The PDK used here is ASAP7 with modified .lib files: the timing, capacitance and power values were changed, while the .lef, .gds and wire RC files are unchanged. All results below are for the modified .lib, and differ from what the original PDK gives.

[config.mk]
export PLATFORM = asap7
export DESIGN_NAME = bure_stage_mem
export DESIGN_NICKNAME = d
export VERILOG_FILES = /design/src/rtl/bure_stage_mem.sv
export SDC_FILE = /design/constraint.sdc
export NUM_CORES = 1
export LEC_CHECK = 0
export BC_NLDM_LIB_FILES = /design/modified/asap7sc7p5t_AO_RVT_FF_nldm_211120.lib /design/modified/asap7sc7p5t_INVBUF_RVT_FF_nldm_220122.lib /design/modified/asap7sc7p5t_OA_RVT_FF_nldm_211120.lib /design/modified/asap7sc7p5t_SIMPLE_RVT_FF_nldm_211120.lib /design/modified/asap7sc7p5t_SEQ_RVT_FF_nldm_220123.lib
export BUFFER_PORTS_ARGS = -buffer_cell BUFx2_ASAP7_75t_R
export CORE_ASPECT_RATIO = 2
export CORE_MARGIN = 1
export CORE_UTILIZATION = 50
export CORNER = BC
export CTS_BUF_LIST = BUFx2_ASAP7_75t_R BUFx4_ASAP7_75t_R BUFx8_ASAP7_75t_R
export DETAILED_ROUTE_END_ITERATION = 8
export PLACE_DENSITY = 0.8
export SLEW_MARGIN = 20
export SYNTH_ARGS = -nofsm -noshare
export SYNTH_HDL_FRONTEND = slang
export SYNTH_SLANG_ARGS = --single-unit
export TNS_END_PERCENT = 100
[constraint.sdc]
# times in ps, capacitances in fF
create_clock -name i_clk -period 230 [get_ports i_clk]
set_clock_uncertainty 15 [all_clocks]
set_input_delay 23 -clock i_clk [delete_from_list [all_inputs] [get_ports i_clk]]
set_output_delay 23 -clock i_clk [all_outputs]
set_load 5 [all_outputs]
[src/rtl/bure_stage_mem.sv]
// bure_stage_mem: memory-access stage sitting right after execute.
// Accepts one instruction when i_ex_valid && o_ex_ready. Loads and stores go
// out on a req/gnt/rvalid data bus, and every accepted instruction produces
// exactly one registered writeback pulse.
// Ports:
//   i_clk, i_rstn        clock, asynchronous active-low reset
//   i_ex_*, i_rs2_data,  instruction from execute (address/result, store data,
//   i_funct3, i_is_*,    access width, op kind, destination register)
//   i_rd_*
//   o_ex_ready           high only in IDLE
//   o_dmem_*, i_dmem_*   data-memory bus (word address, byte enables, lane data)
//   o_wb_*               writeback record, one-cycle valid pulse
//   o_exc, o_exc_cause   exception pulse with o_wb_valid (0 ld mis, 1 st mis, 2 width)
//
//   state | meaning
//   IDLE  | ready to accept; non-memory ops and exceptions retire from here
//   REQ   | bus request held until granted
//   WAIT  | load granted, waiting for read data
module bure_stage_mem #(
  parameter int DATA_WIDTH     = 32,
  parameter int ADDR_WIDTH     = 32,
  parameter int REG_ADDR_WIDTH = 5
) (
  input  logic                      i_clk,
  input  logic                      i_rstn,
  input  logic                      i_ex_valid,
  output logic                      o_ex_ready,
  input  logic [DATA_WIDTH-1:0]     i_ex_data,
  input  logic [DATA_WIDTH-1:0]     i_rs2_data,
  input  logic [2:0]                i_funct3,
  input  logic                      i_is_load,
  input  logic                      i_is_store,
  input  logic [REG_ADDR_WIDTH-1:0] i_rd_addr,
  input  logic                      i_rd_we,
  output logic                      o_dmem_req,
  input  logic                      i_dmem_gnt,
  output logic [ADDR_WIDTH-1:0]     o_dmem_addr,
  output logic                      o_dmem_we,
  output logic [3:0]                o_dmem_be,
  output logic [DATA_WIDTH-1:0]     o_dmem_wdata,
  input  logic                      i_dmem_rvalid,
  input  logic [DATA_WIDTH-1:0]     i_dmem_rdata,
  output logic                      o_wb_valid,
  output logic [REG_ADDR_WIDTH-1:0] o_wb_rd_addr,
  output logic [DATA_WIDTH-1:0]     o_wb_rd_data,
  output logic                      o_wb_rd_we,
  output logic                      o_exc,
  output logic [1:0]                o_exc_cause
);

  typedef enum logic [1:0] {ST_IDLE, ST_REQ, ST_WAIT} state_e;

  state_e                    state_q, state_d;
  logic                      req_q, req_d;
  logic [ADDR_WIDTH-1:0]     addr_q, addr_d;
  logic                      we_q, we_d;
  logic [3:0]                be_q, be_d;
  logic [DATA_WIDTH-1:0]     wdata_q, wdata_d;
  logic [1:0]                off_q, off_d;
  logic [2:0]                funct3_q, funct3_d;
  logic                      is_load_q, is_load_d;
  logic                      rd_we_q, rd_we_d;
  logic                      wb_valid_q, wb_valid_d;
  logic [REG_ADDR_WIDTH-1:0] wb_rd_addr_q, wb_rd_addr_d;
  logic [DATA_WIDTH-1:0]     wb_rd_data_q, wb_rd_data_d;
  logic                      wb_rd_we_q, wb_rd_we_d;
  logic                      exc_q, exc_d;
  logic [1:0]                exc_cause_q, exc_cause_d;

  logic [1:0]            off;
  logic                  is_mem;
  logic                  width_ok;
  logic                  misaligned;
  logic [3:0]            be_mask;
  logic [DATA_WIDTH-1:0] wdata_rep;
  logic [DATA_WIDTH-1:0] lane;
  logic [DATA_WIDTH-1:0] load_val;

  assign off    = i_ex_data[1:0];
  assign is_mem = i_is_load | i_is_store;

  always_comb begin
    width_ok = 1'b0;
    if (i_is_load)
      width_ok = (i_funct3 == 3'b000) || (i_funct3 == 3'b001) || (i_funct3 == 3'b010) ||
                 (i_funct3 == 3'b100) || (i_funct3 == 3'b101);
    else if (i_is_store)
      width_ok = (i_funct3 == 3'b000) || (i_funct3 == 3'b001) || (i_funct3 == 3'b010);
  end

  // funct3[1:0] encodes size for every legal width (bit 2 only selects zero-extension).
  assign misaligned = ((i_funct3[1:0] == 2'b01) && off[0]) ||
                      ((i_funct3[1:0] == 2'b10) && (off != 2'b00));

  always_comb begin
    case (i_funct3[1:0])
      2'b00:   begin be_mask = 4'b0001 << off; wdata_rep = {4{i_rs2_data[7:0]}};  end
      2'b01:   begin be_mask = 4'b0011 << off; wdata_rep = {2{i_rs2_data[15:0]}}; end
      default: begin be_mask = 4'b1111;        wdata_rep = i_rs2_data;            end
    endcase
  end

  assign lane = i_dmem_rdata >> {off_q, 3'b000};

  always_comb begin
    case (funct3_q)
      3'b000:  load_val = {{(DATA_WIDTH-8){lane[7]}}, lane[7:0]};
      3'b001:  load_val = {{(DATA_WIDTH-16){lane[15]}}, lane[15:0]};
      3'b100:  load_val = {{(DATA_WIDTH-8){1'b0}}, lane[7:0]};
      3'b101:  load_val = {{(DATA_WIDTH-16){1'b0}}, lane[15:0]};
      default: load_val = i_dmem_rdata;
    endcase
  end

  always_comb begin
    state_d      = state_q;
    req_d        = req_q;
    addr_d       = addr_q;
    we_d         = we_q;
    be_d         = be_q;
    wdata_d      = wdata_q;
    off_d        = off_q;
    funct3_d     = funct3_q;
    is_load_d    = is_load_q;
    rd_we_d      = rd_we_q;
    wb_valid_d   = 1'b0;
    wb_rd_addr_d = wb_rd_addr_q;
    wb_rd_data_d = wb_rd_data_q;
    wb_rd_we_d   = 1'b0;
    exc_d        = 1'b0;
    exc_cause_d  = exc_cause_q;

    case (state_q)
      ST_IDLE: begin
        if (i_ex_valid) begin
          wb_rd_addr_d = i_rd_addr;
          off_d        = off;
          funct3_d     = i_funct3;
          is_load_d    = i_is_load;
          rd_we_d      = i_rd_we;
          if (!is_mem) begin
            wb_valid_d   = 1'b1;
            wb_rd_data_d = i_ex_data;
            wb_rd_we_d   = i_rd_we;
          end else if (!width_ok || misaligned) begin
            wb_valid_d   = 1'b1;
            wb_rd_data_d = i_ex_data;
            exc_d        = 1'b1;
            exc_cause_d  = !width_ok ? 2'd2 : (i_is_load ? 2'd0 : 2'd1);
          end else begin
            state_d = ST_REQ;
            req_d   = 1'b1;
            addr_d  = {i_ex_data[ADDR_WIDTH-1:2], 2'b00};
            we_d    = i_is_store;
            be_d    = be_mask;
            wdata_d = wdata_rep;
          end
        end
      end
      ST_REQ: begin
        if (i_dmem_gnt) begin
          req_d = 1'b0;
          if (is_load_q) begin
            state_d = ST_WAIT;
          end else begin
            state_d      = ST_IDLE;
            wb_valid_d   = 1'b1;
            wb_rd_data_d = '0;
          end
        end
      end
      ST_WAIT: begin
        if (i_dmem_rvalid) begin
          state_d      = ST_IDLE;
          wb_valid_d   = 1'b1;
          wb_rd_data_d = load_val;
          wb_rd_we_d   = rd_we_q;
        end
      end
      default: state_d = ST_IDLE;
    endcase
  end

  always_ff @(posedge i_clk or negedge i_rstn) begin
    if (!i_rstn) begin
      state_q      <= ST_IDLE;
      req_q        <= 1'b0;
      addr_q       <= '0;
      we_q         <= 1'b0;
      be_q         <= '0;
      wdata_q      <= '0;
      off_q        <= '0;
      funct3_q     <= '0;
      is_load_q    <= 1'b0;
      rd_we_q      <= 1'b0;
      wb_valid_q   <= 1'b0;
      wb_rd_addr_q <= '0;
      wb_rd_data_q <= '0;
      wb_rd_we_q   <= 1'b0;
      exc_q        <= 1'b0;
      exc_cause_q  <= '0;
    end else begin
      state_q      <= state_d;
      req_q        <= req_d;
      addr_q       <= addr_d;
      we_q         <= we_d;
      be_q         <= be_d;
      wdata_q      <= wdata_d;
      off_q        <= off_d;
      funct3_q     <= funct3_d;
      is_load_q    <= is_load_d;
      rd_we_q      <= rd_we_d;
      wb_valid_q   <= wb_valid_d;
      wb_rd_addr_q <= wb_rd_addr_d;
      wb_rd_data_q <= wb_rd_data_d;
      wb_rd_we_q   <= wb_rd_we_d;
      exc_q        <= exc_d;
      exc_cause_q  <= exc_cause_d;
    end
  end

  assign o_ex_ready   = (state_q == ST_IDLE);
  assign o_dmem_req   = req_q;
  assign o_dmem_addr  = addr_q;
  assign o_dmem_we    = we_q;
  assign o_dmem_be    = be_q;
  assign o_dmem_wdata = wdata_q;
  assign o_wb_valid   = wb_valid_q;
  assign o_wb_rd_addr = wb_rd_addr_q;
  assign o_wb_rd_data = wb_rd_data_q;
  assign o_wb_rd_we   = wb_rd_we_q;
  assign o_exc        = exc_q;
  assign o_exc_cause  = exc_cause_q;

endmodule

[asap7_excerpts/config.mk]
# Excerpt of asap7/config.mk
# A value set with ?= is a default, which the design's own settings replace.
export DONT_USE_CELLS          = *x1p*_ASAP7* *xp*_ASAP7*
export DONT_USE_CELLS          += SDF* ICG*
export MIN_ROUTING_LAYER       ?= M2
export MIN_CLK_ROUTING_LAYER   ?= M4
export MAX_ROUTING_LAYER       ?= M7
[asap7_excerpts/tech.lef]
# Excerpt of asap7/lef/asap7_tech_1x_201209.lef
LAYER M2
  TYPE ROUTING ;
  DIRECTION HORIZONTAL ;
  WIDTH 0.018 ;
  PITCH 0.045 0.036 ;
END M2
LAYER M3
  TYPE ROUTING ;
  DIRECTION VERTICAL ;
  PITCH 0.036 ;
  WIDTH 0.018 ;
END M3
LAYER M4
  TYPE ROUTING ;
  DIRECTION HORIZONTAL ;
  PITCH 0.048 ;
  WIDTH 0.024 ;
END M4
LAYER M5
  TYPE ROUTING ;
  DIRECTION VERTICAL ;
  PITCH 0.048 ;
  WIDTH 0.024 ;
END M5
LAYER M6
  TYPE ROUTING ;
  DIRECTION HORIZONTAL ;
  PITCH 0.064 ;
  WIDTH 0.032 ;
END M6
LAYER M7
  TYPE ROUTING ;
  DIRECTION VERTICAL ;
  PITCH 0.064 ;
  WIDTH 0.032 ;
  TYPE ROUTING ;
  DIRECTION VERTICAL ;
END M7
# Excerpt of asap7/lef/asap7sc7p5t_28_R_1x_220121a.lef
SITE asap7sc7p5t
  CLASS CORE ;
  SIZE 0.054 BY 0.270 ;
END asap7sc7p5t
[asap7_excerpts/setRC.tcl]
# Excerpt of asap7/setRC.tcl
# kohm/um and fF/um, for estimates until the routed wires are extracted.
set_layer_rc -layer M2 -resistance 4.62311E-02 -capacitance 1.84542E-01
set_layer_rc -layer M3 -resistance 3.63251E-02 -capacitance 1.53955E-01
set_layer_rc -layer M4 -resistance 2.03083E-02 -capacitance 1.89434E-01
set_layer_rc -layer M5 -resistance 1.93005E-02 -capacitance 1.71593E-01
set_layer_rc -layer M6 -resistance 1.18619E-02 -capacitance 1.76146E-01
set_layer_rc -layer M7 -resistance 1.25311E-02 -capacitance 1.47030E-01
set_wire_rc -signal -resistance 3.23151E-02 -capacitance 1.73323E-01
set_wire_rc -clock -resistance 5.13971E-02 -capacitance 1.44549E-01
[asap7_excerpts/modified/cells.lib]
/* modified .lib (not the original values) */
/* Excerpt of the modified library that the flow read. Cells: for some kinds of gate, the type with
   the most total area after synthesis (run 1). Some cells of the worst setup path after synthesis
   (run 1) are included. Some of that path's arcs have their delay table, with only the index points
   near the path's slews and loads. Where several tables fit an arc's edges, the slowest sets its
   delay; tables that set no delay on this path are left out. The other tables are samples, cut to
   their first index points. Units and nominal conditions, the same in each file, are given once.
   Other cells, attributes and tables are omitted. */
/* /design/modified/asap7sc7p5t_AO_RVT_FF_nldm_211120.lib (modified) */
library (asap7sc7p5t_AO_RVT_FF_nldm_211120) {
  delay_model : table_lookup;
  capacitive_load_unit (1,ff);
  leakage_power_unit : "1pW";
  time_unit : "1ps";
  voltage_unit : "1V";
  nom_voltage : 0.77;
  lu_table_template (delay_template_7x7_x1) {
    variable_1 : input_net_transition;
    variable_2 : total_output_net_capacitance;
  }
  power_lut_template (power_template_7x7_x1) {
    variable_1 : input_transition_time;
    variable_2 : total_output_net_capacitance;
  }
  cell (AO21x1_ASAP7_75t_R) {
    area : 0.08748;
    leakage_power () {
      value : 116.461;
    }
    pin (Y) {
      direction : output;
      function : "(A1 * A2) + (B)";
      max_capacitance : 46.08;
      timing () {
        related_pin : "B";
        timing_sense : positive_unate;
        timing_type : combinational;
        when : "(!A1 * A2)";
        cell_rise (delay_template_7x7_x1) {
          index_1 ("5, 10");
          index_2 ("2.88, 5.76");
          values ( \
            "16.7235, 24.5012", \
            "18.226, 26.0048" \
          );
        }
      }
      internal_power () {
        related_pin : "B";
        when : "(!A1 * !A2)";
        rise_power (power_template_7x7_x1) {
          index_1 ("5, 10, 20");
          index_2 ("0.72, 1.44");
          values ( \
            "0.0722465, 0.0756453", \
            "0.0687776, 0.0715743", \
            "0.0667464, 0.0692816" \
          );
        }
      }
    }
    pin (A1) {
      direction : input;
      capacitance : 0.713009;
    }
    pin (A2) {
      direction : input;
      capacitance : 0.729299;
    }
    pin (B) {
      direction : input;
      capacitance : 0.729632;
    }
  }
}
/* /design/modified/asap7sc7p5t_INVBUF_RVT_FF_nldm_220122.lib (modified) */
library (asap7sc7p5t_INVBUF_RVT_FF_nldm_211120) {
  lu_table_template (delay_template_7x7_x1) {
    variable_1 : input_net_transition;
    variable_2 : total_output_net_capacitance;
  }
  cell (BUFx2_ASAP7_75t_R) {
    area : 0.0729;
    leakage_power () {
      value : 92.1973;
    }
    pin (Y) {
      direction : output;
      function : "A";
      max_capacitance : 92.16;
      timing () {
        related_pin : "A";
        timing_sense : positive_unate;
        timing_type : combinational;
        cell_rise (delay_template_7x7_x1) {
          index_1 ("10, 20");
          index_2 ("1.44, 2.88, 5.76");
          values ( \
            "14.95, 17.3492, 21.6169", \
            "17.792, 20.1762, 24.4331" \
          );
        }
      }
    }
    pin (A) {
      direction : input;
      capacitance : 0.588583;
    }
  }
  cell (BUFx3_ASAP7_75t_R) {
    area : 0.08748;
    pin (Y) {
      direction : output;
      function : "A";
      max_capacitance : 92.16;
      timing () {
        related_pin : "A";
        timing_sense : positive_unate;
        timing_type : combinational;
        cell_rise (delay_template_7x7_x1) {
          index_1 ("5, 10");
          index_2 ("5.76, 11.52");
          values ( \
            "16.8152, 22.3425", \
            "18.371, 23.8904" \
          );
        }
      }
    }
    pin (A) {
      direction : input;
      capacitance : 0.707383;
    }
  }
  cell (BUFx4f_ASAP7_75t_R) {
    area : 0.11664;
    pin (Y) {
      direction : output;
      function : "A";
      max_capacitance : 184.32;
      timing () {
        related_pin : "A";
        timing_sense : positive_unate;
        timing_type : combinational;
        cell_rise (delay_template_7x7_x1) {
          index_1 ("10, 20, 40, 80");
          index_2 ("11.52, 23.04");
          values ( \
            "21.0969, 29.2252", \
            "23.8279, 31.9274", \
            "27.6663, 35.795", \
            "32.5664, 40.7301" \
          );
        }
      }
    }
    pin (A) {
      direction : input;
      capacitance : 1.11175;
    }
  }
  cell (INVx1_ASAP7_75t_R) {
    area : 0.04374;
    leakage_power () {
      value : 31.3116;
    }
    pin (Y) {
      direction : output;
      function : "!A";
      max_capacitance : 46.08;
      timing () {
        related_pin : "A";
        timing_sense : negative_unate;
        timing_type : combinational;
        cell_rise (delay_template_7x7_x1) {
          index_1 ("5, 10, 20");
          index_2 ("0.72, 1.44, 2.88");
          values ( \
            "3.55216, 4.90282, 7.54763", \
            "4.56302, 6.05296, 8.68586", \
            "5.99357, 7.97267, 11.0913" \
          );
        }
      }
    }
    pin (A) {
      direction : input;
      capacitance : 0.758925;
    }
  }
}
/* /design/modified/asap7sc7p5t_OA_RVT_FF_nldm_211120.lib (modified) */
library (asap7sc7p5t_OA_RVT_FF_nldm_211120) {
  lu_table_template (delay_template_7x7_x1) {
    variable_1 : input_net_transition;
    variable_2 : total_output_net_capacitance;
  }
  cell (OA21x2_ASAP7_75t_R) {
    area : 0.10206;
    pin (Y) {
      direction : output;
      function : "(A1 * B) + (A2 * B)";
      max_capacitance : 92.16;
      timing () {
        related_pin : "B";
        timing_sense : positive_unate;
        timing_type : combinational;
        when : "(A1 * !A2)";
        cell_rise (delay_template_7x7_x1) {
          index_1 ("20, 40");
          index_2 ("1.44, 2.88");
          values ( \
            "24.0431, 27.2762", \
            "27.5755, 30.8929" \
          );
        }
      }
    }
    pin (A1) {
      direction : input;
      capacitance : 0.810048;
    }
    pin (A2) {
      direction : input;
      capacitance : 0.849522;
    }
    pin (B) {
      direction : input;
      capacitance : 0.833581;
    }
  }
  cell (OA31x2_ASAP7_75t_R) {
    area : 0.2187;
    leakage_power () {
      value : 117.894;
    }
    pin (Y) {
      direction : output;
      function : "(A1 * B1) + (A2 * B1) + (A3 * B1)";
      max_capacitance : 92.16;
    }
    pin (A1) {
      direction : input;
      capacitance : 1.27969;
    }
    pin (A2) {
      direction : input;
      capacitance : 1.28533;
    }
    pin (A3) {
      direction : input;
      capacitance : 1.51788;
    }
    pin (B1) {
      direction : input;
      capacitance : 0.728575;
    }
  }
}
/* /design/modified/asap7sc7p5t_SIMPLE_RVT_FF_nldm_211120.lib (modified) */
library (asap7sc7p5t_SIMPLE_RVT_FF_nldm_250407) {
  lu_table_template (delay_template_7x7) {
    variable_1 : input_net_transition;
    variable_2 : total_output_net_capacitance;
  }
  power_lut_template (power_template_7x7) {
    variable_1 : input_transition_time;
    variable_2 : total_output_net_capacitance;
  }
  cell (AND2x2_ASAP7_75t_R) {
    area : 0.08748;
    cell_leakage_power : 63.0588;
    leakage_power () {
      value : 63.0588;
    }
    pin (Y) {
      direction : output;
      function : "(A * B)";
      max_capacitance : 92.16;
      timing () {
        related_pin : "A";
        timing_sense : positive_unate;
        timing_type : combinational;
        cell_rise (delay_template_7x7) {
          index_1 ("10, 20");
          index_2 ("1.44, 2.88");
          values ( \
            "12.5106, 14.5169", \
            "13.9077, 15.9246" \
          );
        }
      }
      internal_power () {
        related_pin : "B";
        rise_power (power_template_7x7) {
          index_1 ("5, 10");
          index_2 ("1.44, 2.88");
          values ( \
            "0.381133, 0.39386", \
            "0.37537, 0.386495" \
          );
        }
      }
    }
    pin (A) {
      direction : input;
      capacitance : 0.537251;
    }
    pin (B) {
      direction : input;
      capacitance : 0.54816;
    }
  }
  cell (MAJx2_ASAP7_75t_R) {
    area : 0.13122;
    cell_leakage_power : 109.878;
    leakage_power () {
      value : 109.878;
    }
    pin (Y) {
      direction : output;
      function : "(A * B) + (A * C) + (B * C)";
      max_capacitance : 92.16;
      timing () {
        related_pin : "A";
        timing_sense : positive_unate;
        timing_type : combinational;
        cell_rise (delay_template_7x7) {
          index_1 ("5, 10, 20");
          index_2 ("1.44, 2.88");
          values ( \
            "14.5688, 16.8228", \
            "15.835, 18.0856", \
            "18.3398, 20.5836" \
          );
        }
      }
    }
    pin (A) {
      direction : input;
      capacitance : 0.884519;
    }
    pin (B) {
      direction : input;
      capacitance : 1.67594;
    }
    pin (C) {
      direction : input;
      capacitance : 1.44326;
    }
  }
  cell (NAND2x1_ASAP7_75t_R) {
    area : 0.08748;
    cell_leakage_power : 85.4367;
    leakage_power () {
      value : 85.4367;
    }
    pin (Y) {
      direction : output;
      function : "(!A) + (!B)";
      max_capacitance : 46.08;
      timing () {
        related_pin : "A";
        timing_sense : negative_unate;
        timing_type : combinational;
        cell_rise (delay_template_7x7) {
          index_1 ("5, 10");
          index_2 ("0.72, 1.44, 2.88");
          values ( \
            "5.89375, 7.41547, 10.3735", \
            "7.13942, 8.67023, 11.6484" \
          );
        }
      }
    }
    pin (A) {
      direction : input;
      capacitance : 1.43504;
    }
    pin (B) {
      direction : input;
      capacitance : 1.43713;
    }
  }
  cell (NOR2x1_ASAP7_75t_R) {
    area : 0.08748;
    cell_leakage_power : 33.4872;
    leakage_power () {
      value : 33.4872;
    }
    pin (Y) {
      direction : output;
      function : "(!A * !B)";
      max_capacitance : 46.08;
      timing () {
        related_pin : "A";
        timing_sense : negative_unate;
        timing_type : combinational;
        cell_rise (delay_template_7x7) {
          index_1 ("5, 10");
          index_2 ("0.72, 1.44");
          values ( \
            "7.89409, 10.0919", \
            "9.31204, 11.58" \
          );
        }
      }
    }
    pin (A) {
      direction : input;
      capacitance : 1.38359;
    }
    pin (B) {
      direction : input;
      capacitance : 1.40232;
    }
  }
  cell (OR2x2_ASAP7_75t_R) {
    area : 0.08748;
    cell_leakage_power : 120.683;
    leakage_power () {
      value : 120.683;
    }
    pin (Y) {
      direction : output;
      function : "(A) + (B)";
      max_capacitance : 92.16;
      timing () {
        related_pin : "A";
        timing_sense : positive_unate;
        timing_type : combinational;
        cell_rise (delay_template_7x7) {
          index_1 ("5, 10");
          index_2 ("1.44, 2.88");
          values ( \
            "15.2836, 17.8037", \
            "16.9535, 19.4672" \
          );
        }
      }
    }
    pin (A) {
      direction : input;
      capacitance : 0.815249;
    }
    pin (B) {
      direction : input;
      capacitance : 0.8123;
    }
  }
  cell (TIEHIx1_ASAP7_75t_R) {
    area : 0.04374;
    cell_leakage_power : 0.968628;
    leakage_power () {
      value : 0.968628;
    }
    pin (H) {
      direction : output;
      function : "1";
    }
  }
}
/* /design/modified/asap7sc7p5t_SEQ_RVT_FF_nldm_220123.lib (modified) */
library (asap7sc7p5t_SEQ_RVT_FF_nldm_220123) {
  lu_table_template (delay_template_7x7) {
    variable_1 : input_net_transition;
    variable_2 : total_output_net_capacitance;
  }
  power_lut_template (passive_power_template_7x1) {
    variable_1 : input_transition_time;
  }
  cell (DFFASRHQNx1_ASAP7_75t_R) {
    area : 0.37908;
    leakage_power () {
      value : 234.525;
    }
    pin (QN) {
      direction : output;
      function : "IQN";
      max_capacitance : 46.08;
      timing () {
        related_pin : "CLK";
        timing_sense : non_unate;
        timing_type : rising_edge;
        cell_rise (delay_template_7x7) {
          index_1 ("5, 10, 20");
          index_2 ("0.72, 1.44");
          values ( \
            "26.2302, 28.7378", \
            "27.3059, 29.8207", \
            "29.2284, 31.7435" \
          );
        }
      }
    }
    pin (CLK) {
      direction : input;
      capacitance : 0.483026;
      internal_power () {
        when : "(!D * !RESETN * !SETN * !QN)";
        rise_power (passive_power_template_7x1) {
          index_1 ("5, 10");
          values ( \
            "0.22077, 0.217576" \
          );
        }
      }
    }
    pin (D) {
      direction : input;
      capacitance : 0.598492;
    }
    pin (RESETN) {
      direction : input;
      capacitance : 0.770793;
    }
    pin (SETN) {
      direction : input;
      capacitance : 1.11788;
    }
    ff (IQN,IQNN) {
      clear : "!SETN";
      clocked_on : "CLK";
      next_state : "!D";
      preset : "!RESETN";
    }
  }
}
# results with the modified .lib
# The excerpt's cells in the synthesized netlist (run 1)
[synth_cell_usage]
columns = ["cell_type", "n", "total_area_um2"]
rows = [
  ["DFFASRHQNx1", 119, 45.111],
  ["AND2x2", 134, 11.722],
  ["AO21x1", 105, 9.185],
  ["OA31x2", 39, 8.529],
  ["INVx1", 136, 5.949],
  ["OA21x2", 40, 4.082],
  ["BUFx2", 50, 3.645],
  ["OR2x2", 21, 1.837],
  ["MAJx2", 8, 1.050],
  ["BUFx3", 11, 0.962],
  ["NOR2x1", 7, 0.612],
  ["BUFx4f", 2, 0.233],
  ["NAND2x1", 2, 0.175],
  ["TIEHIx1", 1, 0.044],
  ["types not in the excerpt (18)", 121, 18.298],
  ["total", 796, 111.435],
]

# Slew, load and delay along the worst setup path after synthesis (run 1)
# No wires, ideal clock.
[synth_launch]
path_type = "reg2reg"
launch_clk_at_ps = 0.0
[synth_path_arcs]
columns = ["cell_type", "pins", "edge_in_out", "in_slew_ps", "output_load_fF", "cell_delay_ps", "out_arrival_ps"]
rows = [
  ["DFFASRHQNx1", "CLK->QN", "rise->rise", 0.0, 1.35, 27.3, 27.3],
  ["BUFx2", "A->Y", "rise->rise", 12.6, 5.47, 21.9, 49.3],
  ["AND2x2", "A->Y", "rise->rise", 19.9, 0.72, 12.9, 62.2],
  ["AO21x1", "B->Y", "rise->rise", 5.3, 3.67, 19.0, 81.1],
  ["OA21x2", "B->Y", "rise->rise", 25.6, 0.71, 23.4, 104.5],
  ["BUFx3", "A->Y", "rise->rise", 8.8, 8.70, 20.8, 125.3],
  ["BUFx4f", "A->Y", "rise->rise", 21.2, 12.64, 24.9, 150.1],
  ["OA31x2", "A2->Y", "rise->rise", 23.0, 1.26, 30.7, 180.8],
  ["OA31x2", "A2->Y", "rise->rise", 12.0, 0.60, 25.1, 205.9],
]
[synth_capture]
t_arrival_ps = 205.9
t_required_ps = 204.4
setup_slack_ps = -1.5

# results with the modified .lib
==> results_dict.tcl, run 1 <==
set metrics [dict create \
    outcome "finished, final reports clean" \
    setup_ws_ps 6.502 \
    slowest_stage "DFFASRHQNx1" \
    setup_viol 0 \
    synth.cell_area_um2 111.4 \
    regArea_um2 45.11 \
    clock.fmax_ghz 4.474 \
    grtUsageTotal_pct 13.95 \
    max-slew-margin-rel_pct 51.26 \
    core_um2 218.9 \
    wl_um 3326 \
    drtIter0Drc 312 \
    synth.most_common_cell "INVx1" \
    rows 77 \
    critPathRequiredTime_ps 266 \
    floorplan.die.width_um 12.56 \
    worst_pin_slew_ps 156.0 \
    crit_type "reg -> reg" \
    crit_buf_inv 2 \
    cp_top_family "compound AO/OA/AOI/OAI gates" \
    ys_seq_area_share_pct 40.48 \
    slowest_delay_ps 42 \
    ir_drop_v 0.01027 \
    dieArea_um2 290.2 \
    end_kind "flip-flop" \
    syn_inst 796 \
    cts_tree "built" \
    overflow 0 \
    hold_class "in -> reg" \
    syn_avg_cell_area_um2 0.1400 \
    area_growth_pct 43.43 \
    fin_util_pct 73.01 \
    pin_count 225 \
    path_max_fanout 32 \
    hold_buffers 234 \
    die_y_um 23.11 \
    dpl_worst_slack_ps 0.3872 \
    ys_ff_latch 119 \
    start_kind "flip-flop" \
    postCtsSetupRepairBufs 0 \
    antennaDiodeCount 0 \
    synth-async-reset-ratio_pct 100.0 \
    min_period_over_period_pct 97.17 \
    start_util_pct 50.90 \
    ys_types 32 \
    numCtsBuffers 17 \
    synth_ff_type "DFFASRHQNx1" \
    firstDrtPassIters 5 \
    slew_viol_final 0 \
    timing.setup.tns_ps 0 \
    htree_levels 4 \
    drv_cap 0 \
    grt_pass1_wl_um 5124 \
    grt_pass1_vias 9789 \
    drt-vias-per-instance 6.534 \
    clk_latency_ps 61 \
    hold_path_depth 5 \
    p_leak_nw 87.23 \
    p_per_area_nw_per_um2 20240 \
    io_buffers 222 \
    drcViolationCount 0 \
    finish.net_count 1499 \
    yosys.area.top_type "DFFASRHQNx1" \
    cts-root-buf "BUFx4" \
    ant_nets 0 \
    clock-sinks 119 \
    dpl.hpwl_um 2342 \
    synth_area_leaders "DFFASRHQNx1 (40%), AND2x2 (11%), AO21x1 (8.2%), AO211x2 (8.2%), OA31x2 (7.7%)" \
    cp_cell_sequence "NOR2x1 > AO32x1 > BUFx6f > AO211x2 > OA31x2 > BUFx2" \
    cts_buffer_depth 2 \
    cp.depth 6 \
    multi_input_area_um2 54.95 \
    path_clk_slew_ps 12 \
    drive_above_1_share_pct 60.30 \
    synth_top_area_share_pct 40.48 \
    worstPathArrival_ps 259 \
    hold_violations 0 \
    grt_start_max_net_pins 40 \
    cts_resized 0 \
    yosys_warnings 1 \
    min_period_ps 223.5 \
    rr_worst_depth 6 \
    gp_congestion 0.5888 \
    fill_cells 934 \
    rsz0062_at_grt "no" \
    wl_per_cell_um 2.143 \
    vias 10141 \
    ys_top_cells_by_count "INVx1 (136), AND2x2 (134), DFFASRHQNx1 (119), AO21x1 (105), BUFx2 (50)" \
]
placed cells by master, fill, tap and decap left out, drive strengths merged, types with 2 or more instances in the layout:
master	instances
DFFASRHQN	119
MAJ	8
OA211	10
TIELO	2
OR2	21
AND3	12
AO211	39
OR3	11
AND4	7
AO32	10
NAND2	2
OA21	40
AOI21	3
BUF	540
OA31	39
AO221	10
AO21	105
NOR2	7
OAI21	8
TIEHI	119
AND2	134
INV	146
sequential cells by signal, summed over array words and instances (netlist names):
name / cells
funct3_q: 3
is_load_q: 1
o_dmem_addr: 30
o_dmem_be: 4
o_dmem_req: 1
o_dmem_wdata: 32
o_dmem_we: 1
o_exc: 1
o_exc_cause: 2
o_wb_rd_addr: 5
o_wb_rd_data: 32
o_wb_rd_we: 1
o_wb_valid: 1
off_q: 2
rd_we_q: 1
state_q: 2
area by class of cell:
type / count / share of cell area, %
clock inverter: 9 / 0.3740
tap: 154 / 2.810
inverter: 137 / 3.768
timing repair buffer: 519 / 25.07
multi-input combinational: 472 / 34.38
sequential: 119 / 28.22
tie: 121 / 3.311
clock buffer: 21 / 2.062
power by group:
group	total, mW	switching [mW]	internal [mW]
clock network	0.532	0.305	0.227
registers	0.831	0.112	0.719
logic	1.87	1.24	0.635
total	3.23	1.65	1.58
per-stage QoR:
step / power, mW / hold WS [ps] / instances / instance area (um^2)
after global routing: 3.340 / 0.06162 / 1552 / 159.8
final: 3.234 / 1.968 / 1552 / 159.8
after detailed placement: 2.555 / 15.56 / 1285 / 138.7
after floorplan: 2.141 / -4.002 / 915 / 116.7
after global placement: 2.533 / 15.38 / 1285 / 138.7
after CTS: 3.207 / 0.2989 / 1549 / 159.6
logic make-up after synthesis:
| logic type | count (synthesis) | synth area share (%) |
|---|---|---|
| buf+inv | 203 | 10.14 |
| compound gates | 267 | 32.70 |
| flops | 119 | 40.48 |
| fa+ha+maj | 8 | 0.9420 |
| simple gates | 197 | 15.66 |
| other cells | 2 | 0.07850 |
layer usage:
metal  GRT usage (%)  vias up  wire (um)
M4             4.556      158        374
M5             5.542        0        172
M1                 -     3704          -
M3             32.71      835       1866
M7                 0        -          0
M6                 0        0          0
M2             24.60     5444        913
worst reg2reg max path: cells and delay by family (launching register included):
kind | cells | stage delay, ps
DFF | 1 | 42
buffers and inverters | 2 | 42
AOI/OAI and AO/OA | 3 | 98
and+or+nand+nor | 1 | 16
path summary, 6_finish.rpt:
| check | startpoint | to | slack [ps] |
|---|---|---|---|
| max | state_q[0] | o_wb_rd_data[8] | 7 |
| min | i_ex_data[26] | o_dmem_addr[26] | 2 |
| max reg2reg | state_q[0] | o_wb_rd_data[8] | 7 |
| min reg2reg | o_exc_cause[0] | o_exc_cause[0] | 15 |
| max in group asynchronous | i_rstn | o_dmem_addr[2] | 125 |
| min in group asynchronous | i_rstn | o_dmem_addr[10] | 7 |
No activity file was read; power rests on OpenSTA's default activity.
==> run 2: changes to the inputs <==
--- a/config.mk
+++ b/config.mk
@@ -7,13 +7,15 @@
 export LEC_CHECK = 0
 export BC_NLDM_LIB_FILES = /design/modified/asap7sc7p5t_AO_RVT_FF_nldm_211120.lib /design/modified/asap7sc7p5t_INVBUF_RVT_FF_nldm_220122.lib /design/modified/asap7sc7p5t_OA_RVT_FF_nldm_211120.lib /design/modified/asap7sc7p5t_SIMPLE_RVT_FF_nldm_211120.lib /design/modified/asap7sc7p5t_SEQ_RVT_FF_nldm_220123.lib
 export BUFFER_PORTS_ARGS = -buffer_cell BUFx2_ASAP7_75t_R
+export CELL_PAD_IN_SITES_DETAIL_PLACEMENT = 0
+export CELL_PAD_IN_SITES_GLOBAL_PLACEMENT = 2
 export CORE_ASPECT_RATIO = 2
 export CORE_MARGIN = 1
-export CORE_UTILIZATION = 50
+export CORE_UTILIZATION = 32
 export CORNER = BC
 export CTS_BUF_LIST = BUFx2_ASAP7_75t_R BUFx4_ASAP7_75t_R BUFx8_ASAP7_75t_R
 export DETAILED_ROUTE_END_ITERATION = 8
-export PLACE_DENSITY = 0.8
+export PLACE_DENSITY_LB_ADDON = 0.1
 export SLEW_MARGIN = 20
 export SYNTH_ARGS = -nofsm -noshare
 export SYNTH_HDL_FRONTEND = slang
# results with the modified .lib
==> run 2 against run 1 <==
Net effect:
- hold slack better by 0.47 ps
- clock-buffer cell count shrank 2
- wire length is 3.4% higher
- clock power up 9.0%
- flip-flop and latch count unchanged
- critical endpoint is now o_wb_rd_data[29]
- largest power group unchanged
- highest routed layer unchanged
==> results_dict.tcl, run 2 (synthesis gave the netlist of run 1 again) <==
set metrics [dict create \
    cts-root-buf "BUFx8" \
    end_kind "flip-flop" \
    die_y_um 28.39 \
    ir_drop_v 0.004725 \
    ant_nets 0 \
    slowest_delay_ps 33 \
    floorplan.die.width_um 15.20 \
    p_leak_nw 83.79 \
    drtIter0Drc 139 \
    numCtsBuffers 17 \
    cts_buffer_depth 2 \
    path_max_fanout 32 \
    min_period_over_period_pct 95.63 \
    htree_levels 4 \
    dpl_worst_slack_ps -1.449 \
    rows 97 \
    io_buffers 222 \
    core_um2 343.7 \
    ff2ff_setup_slack_ps 10 \
    drcViolationCount 0 \
    hold_path_depth 4 \
    min_period_ps 220.0 \
    wl_um 3439 \
    drt-vias-per-instance 6.107 \
    wirelength_m2_um 1183 \
    dieArea_um2 431.4 \
    grt_pass1_vias 8772 \
    holdPathEnd "o_dmem_wdata[5]" \
    antennaDiodeCount 0 \
    rr_worst_depth 6 \
    hold_class "in -> reg" \
    dpl.hpwl_um 2681 \
    start_util_pct 32.43 \
    max-slew-margin-rel_pct 73.20 \
    outcome "finished, final reports clean" \
    wl_m4_um 281 \
    vias 9172 \
    fin_util_pct 45.09 \
    mostFrequentLayoutCell "BUFx2" \
    mostFrequentLayoutCells "BUFx2 (363), INVx1 (136), AND2x2 (134)" \
    start_kind "flip-flop" \
    r2r_start "state_q[1]" \
    clock-sinks 119 \
    worst_pin_slew_ps 85.78 \
    area_growth_pct 39.07 \
    worstPathArrival_ps 245 \
    grtUsageTotal_pct 9.800 \
    total_power_mw 3.203 \
    crit_type "reg -> reg" \
    finish.net_count 1408 \
    timing.setup.tns_ps 0 \
    setup_viol 0 \
    pin_count 225 \
    grt_start_max_net_pins 35 \
    fill_cells 1948 \
    slowest_stage "AO211x2" \
    critPathRequiredTime_ps 255 \
    rsz0062_at_grt "no" \
    hold_violations 0 \
    overflow 0 \
    hold_start "i_rs2_data[5]" \
    m3_length_um 1883 \
    gp_congestion 0.5672 \
    grt_pass1_wl_um 5081 \
    wl_per_cell_um 2.290 \
    cp_cell_sequence "INVx1 > AND2x2 > AO32x2 > BUFx24 > AO211x2 > OA31x2" \
    clock.fmax_ghz 4.546 \
    p_per_area_nw_per_um2 20670 \
    cts_tree "built" \
    clk_latency_ps 50 \
    drive_above_1_share_pct 57.65 \
    drv_cap 0 \
    slew_viol_final 0 \
    r2r_end "o_wb_rd_data[29]" \
    firstDrtPassIters 4 \
    setup_ws_ps 10.04 \
    path_clk_slew_ps 14 \
]
## run 2: cell count changes in the layout (fill, tap and decap cells not counted), sizes merged
cell,delta
INV,+3
BUF,-93
## run 2: layout make-up
| class | count | area [um^2] | area share, % |
|---|---|---|---|
| clock buffers | 19 | 3.324 | 2.145 |
| clock inverters | 12 | 0.8748 | 0.5645 |
| multi-input cells | 472 | 54.97 | 35.47 |
| flip-flops and latches | 119 | 45.11 | 29.11 |
| tie cells | 121 | 5.293 | 3.415 |
| well taps | 194 | 5.657 | 3.650 |
| inverters | 137 | 6.022 | 3.886 |
| repair buffers | 428 | 33.72 | 21.76 |
## run 2: power breakdown
group	internal, mW	switching (mW)
clock network	0.239	0.341
logic	0.607	1.19
registers	0.719	0.103
total	1.57	1.64
## run 2: metrics by stage
step	instances	instance area, um^2	hold slack (ps)
floorplan	915	116.7	-4.002
detailed placement	1327	140.2	15.92
global route	1502	155.0	0.4532
CTS	1498	154.6	0.3152
finish	1502	155.0	2.433
global placement	1327	140.2	15.57
## run 2: worst max-delay path by stage
stage / slack [ps] / cells after the start / end / start
CTS: 16 / 8 / o_dmem_addr[24] / state_q[0]
global route: 3 / 6 / o_wb_rd_data[29] / state_q[1]
detailed placement: -1 / 7 / o_wb_rd_data[30] / i_funct3[0]
finish: 10 / 6 / o_wb_rd_data[29] / state_q[1]
global placement: -0.7 / 7 / o_wb_rd_data[31] / i_funct3[0]
floorplan: 0.7 / 8 / o_wb_rd_data[30] / off_q[1]
## run 2: critical path, delay by kind of cell, from the launching register on
kind	cells	cell delay [ps]
buf+inv	2	34
simple gates	1	15
compound gates	3	89
flops	1	32
## run 2: layer usage
layer	GRT usage (%)	part of all wire (%)
M3	22.35	55
M5	2.303	2.6
M4	3.808	8.2
M7	0	0
M6	0	0
M2	18.87	34
## run 2: repair_timing
action | 4_1_cts | 5_1_grt
endpoints found under the hold margin | 116 | 2
resized for setup | 0 | 1
hold buffers | 140 | 2
setup endpoints to repair | 0 | 12
setup buffers | 0 | 2
==> run 3: changes to the inputs <==
--- a/config.mk
+++ b/config.mk
@@ -16,6 +16,7 @@
 export CTS_BUF_LIST = BUFx2_ASAP7_75t_R BUFx4_ASAP7_75t_R BUFx8_ASAP7_75t_R
 export DETAILED_ROUTE_END_ITERATION = 8
 export PLACE_DENSITY_LB_ADDON = 0.1
+export RECOVER_POWER = 50
 export SLEW_MARGIN = 20
 export SYNTH_ARGS = -nofsm -noshare
 export SYNTH_HDL_FRONTEND = slang
# results with the modified .lib
==> run 3 against run 2 <==
Net effect:
- die area stayed put
- critical path type unchanged
- clock-buffer cell count did not move
- first-iteration DRC count rose by 0.72%
- flip-flop and latch count is the same
- final cell count did not move
- largest power group unchanged
- largest cell class unchanged
- non-clock buffer count stayed put
==> results_dict.tcl, run 3 (synthesis gave the netlist of run 1 again) <==
set metrics [dict create \
    min_period_ps 220.0 \
    hold_violations 0 \
    hold_class "in -> reg" \
    place_area_um2 140.2 \
    regArea_um2 45.11 \
    grtUsageTotal_pct 9.800 \
    ff2ff_setup_slack_ps 10 \
    grt_pass1_vias 8772 \
    max-slew-margin-rel_pct 70.51 \
    outcome "finished, final reports clean" \
    rsz0062_at_grt "no" \
    grt_start_max_net_pins 35 \
    cts_buffer_depth 2 \
    wl_um 3440 \
    critPathRequiredTime_ps 255 \
    r2r_end "o_wb_rd_data[29]" \
    end_kind "flip-flop" \
    total_power_mw 3.202 \
    numCtsBuffers 17 \
    worst_hold_slack_ps 2.433 \
    pin_count 225 \
    cts-root-buf "BUFx8" \
    worst_pin_slew_ps 94.36 \
    dieArea_um2 431.4 \
    clock.fmax_ghz 4.546 \
    start_kind "flip-flop" \
    r2r_start "state_q[1]" \
    gp_congestion 0.5672 \
    dpl.hpwl_um 2681 \
    hold_start "i_rs2_data[5]" \
    p_per_area_nw_per_um2 20680 \
    area_growth_pct 38.98 \
    floorplan.die.width_um 15.20 \
    dpl_worst_slack_ps -1.449 \
    fin_util_pct 45.06 \
    ant_nets 0 \
    fin_area_um2 154.9 \
    io_buffers 222 \
    die_y_um 28.39 \
    path_max_fanout 32 \
    firstDrtPassIters 4 \
    vias 9171 \
    overflow 0 \
    clk_latency_ps 50 \
    mostFrequentLayoutCell "BUFx2" \
    drtIter0Drc 140 \
    worstPathArrival_ps 245 \
    stdcell_count 1502 \
    hold_path_depth 4 \
    rows 97 \
    ir_drop_v 0.004725 \
    crit_type "reg -> reg" \
    setup_ws_ps 10.04 \
    rr_worst_depth 6 \
    antennaDiodeCount 0 \
    drcViolationCount 0 \
    slew_viol_final 0 \
    grt_pass1_wl_um 5081 \
    drive_above_1_share_pct 57.65 \
    htree_levels 4 \
    multi_input_area_um2 54.97 \
    cts_tree "built" \
    min_period_over_period_pct 95.64 \
    start_util_pct 32.43 \
    core_um2 343.7 \
    p_leak_nw 83.63 \
    finish.net_count 1408 \
    drt-vias-per-instance 6.106 \
    setup_viol 0 \
    clock-sinks 119 \
    holdPathEnd "o_dmem_wdata[5]" \
    mostFrequentLayoutCells "BUFx2 (370), INVx1 (136), AND2x2 (134)" \
    fill_cells 1952 \
    drv_cap 0 \
    timing.setup.tns_ps 0 \
    place_inst 1327 \
    wl_per_cell_um 2.290 \
    path_clk_slew_ps 14 \
]
-- run 3: cell types whose count changed in the layout (fill, tap and decap cells not counted) --
cell and delta:
BUFx2 +7, BUFx3 -7
-- run 3: worst max path at each step --
stage | from | to | slack (ps) | depth (start not counted)
3_3_place_gp | i_funct3[0] | o_wb_rd_data[31] | -0.7 | 7
3_5_place_dp | i_funct3[0] | o_wb_rd_data[30] | -1 | 7
6_report | state_q[1] | o_wb_rd_data[29] | 10 | 6
4_1_cts | state_q[0] | o_dmem_addr[24] | 16 | 8
5_1_grt | state_q[1] | o_wb_rd_data[29] | 3 | 6
2_1_floorplan | off_q[1] | o_wb_rd_data[30] | 0.7 | 8
-- run 3: repair_timing --
item	CTS	global route
hold buffers	140	2
endpoints found under the setup margin	0	12
setup buffers	0	2
hold endpoints to repair	116	2
gates resized for setup	0	1
-- run 3: layout make-up --
| cell class | instances | area share [%] |
|---|---|---|
| multi-input cells | 472 | 35.49 |
| flip-flops and latches | 119 | 29.13 |
| repair buffers | 428 | 21.71 |
| inverters | 137 | 3.888 |
| well taps | 194 | 3.653 |
| tie cells | 121 | 3.417 |
| clock buffers | 19 | 2.146 |
| clock inverters | 12 | 0.5649 |
-- run 3: layer usage --
layer	vias to the layer above	track usage [%]	wire length, um
M5	0	2.303	91
M2	5128	18.87	1184
M1	3523	-	-
M4	94	3.808	281
M7	-	0	0
M6	0	0	0
M3	426	22.35	1884
-- run 3: critical path, cell delays in order (launching register included) --
cell and delay, ps:
DFFASRHQNx1 32, INVx1 10, AND2x2 15, AO32x2 29, BUFx24 24, AO211x2 33, OA31x2 26
-- run 3: power by group --
part | switching [mW] | leakage [nW] | internal [mW]
Combinational | 1.19 | 62.8 | 0.607
Sequential | 0.103 | 17.2 | 0.719
Clock | 0.341 | 3.63 | 0.239
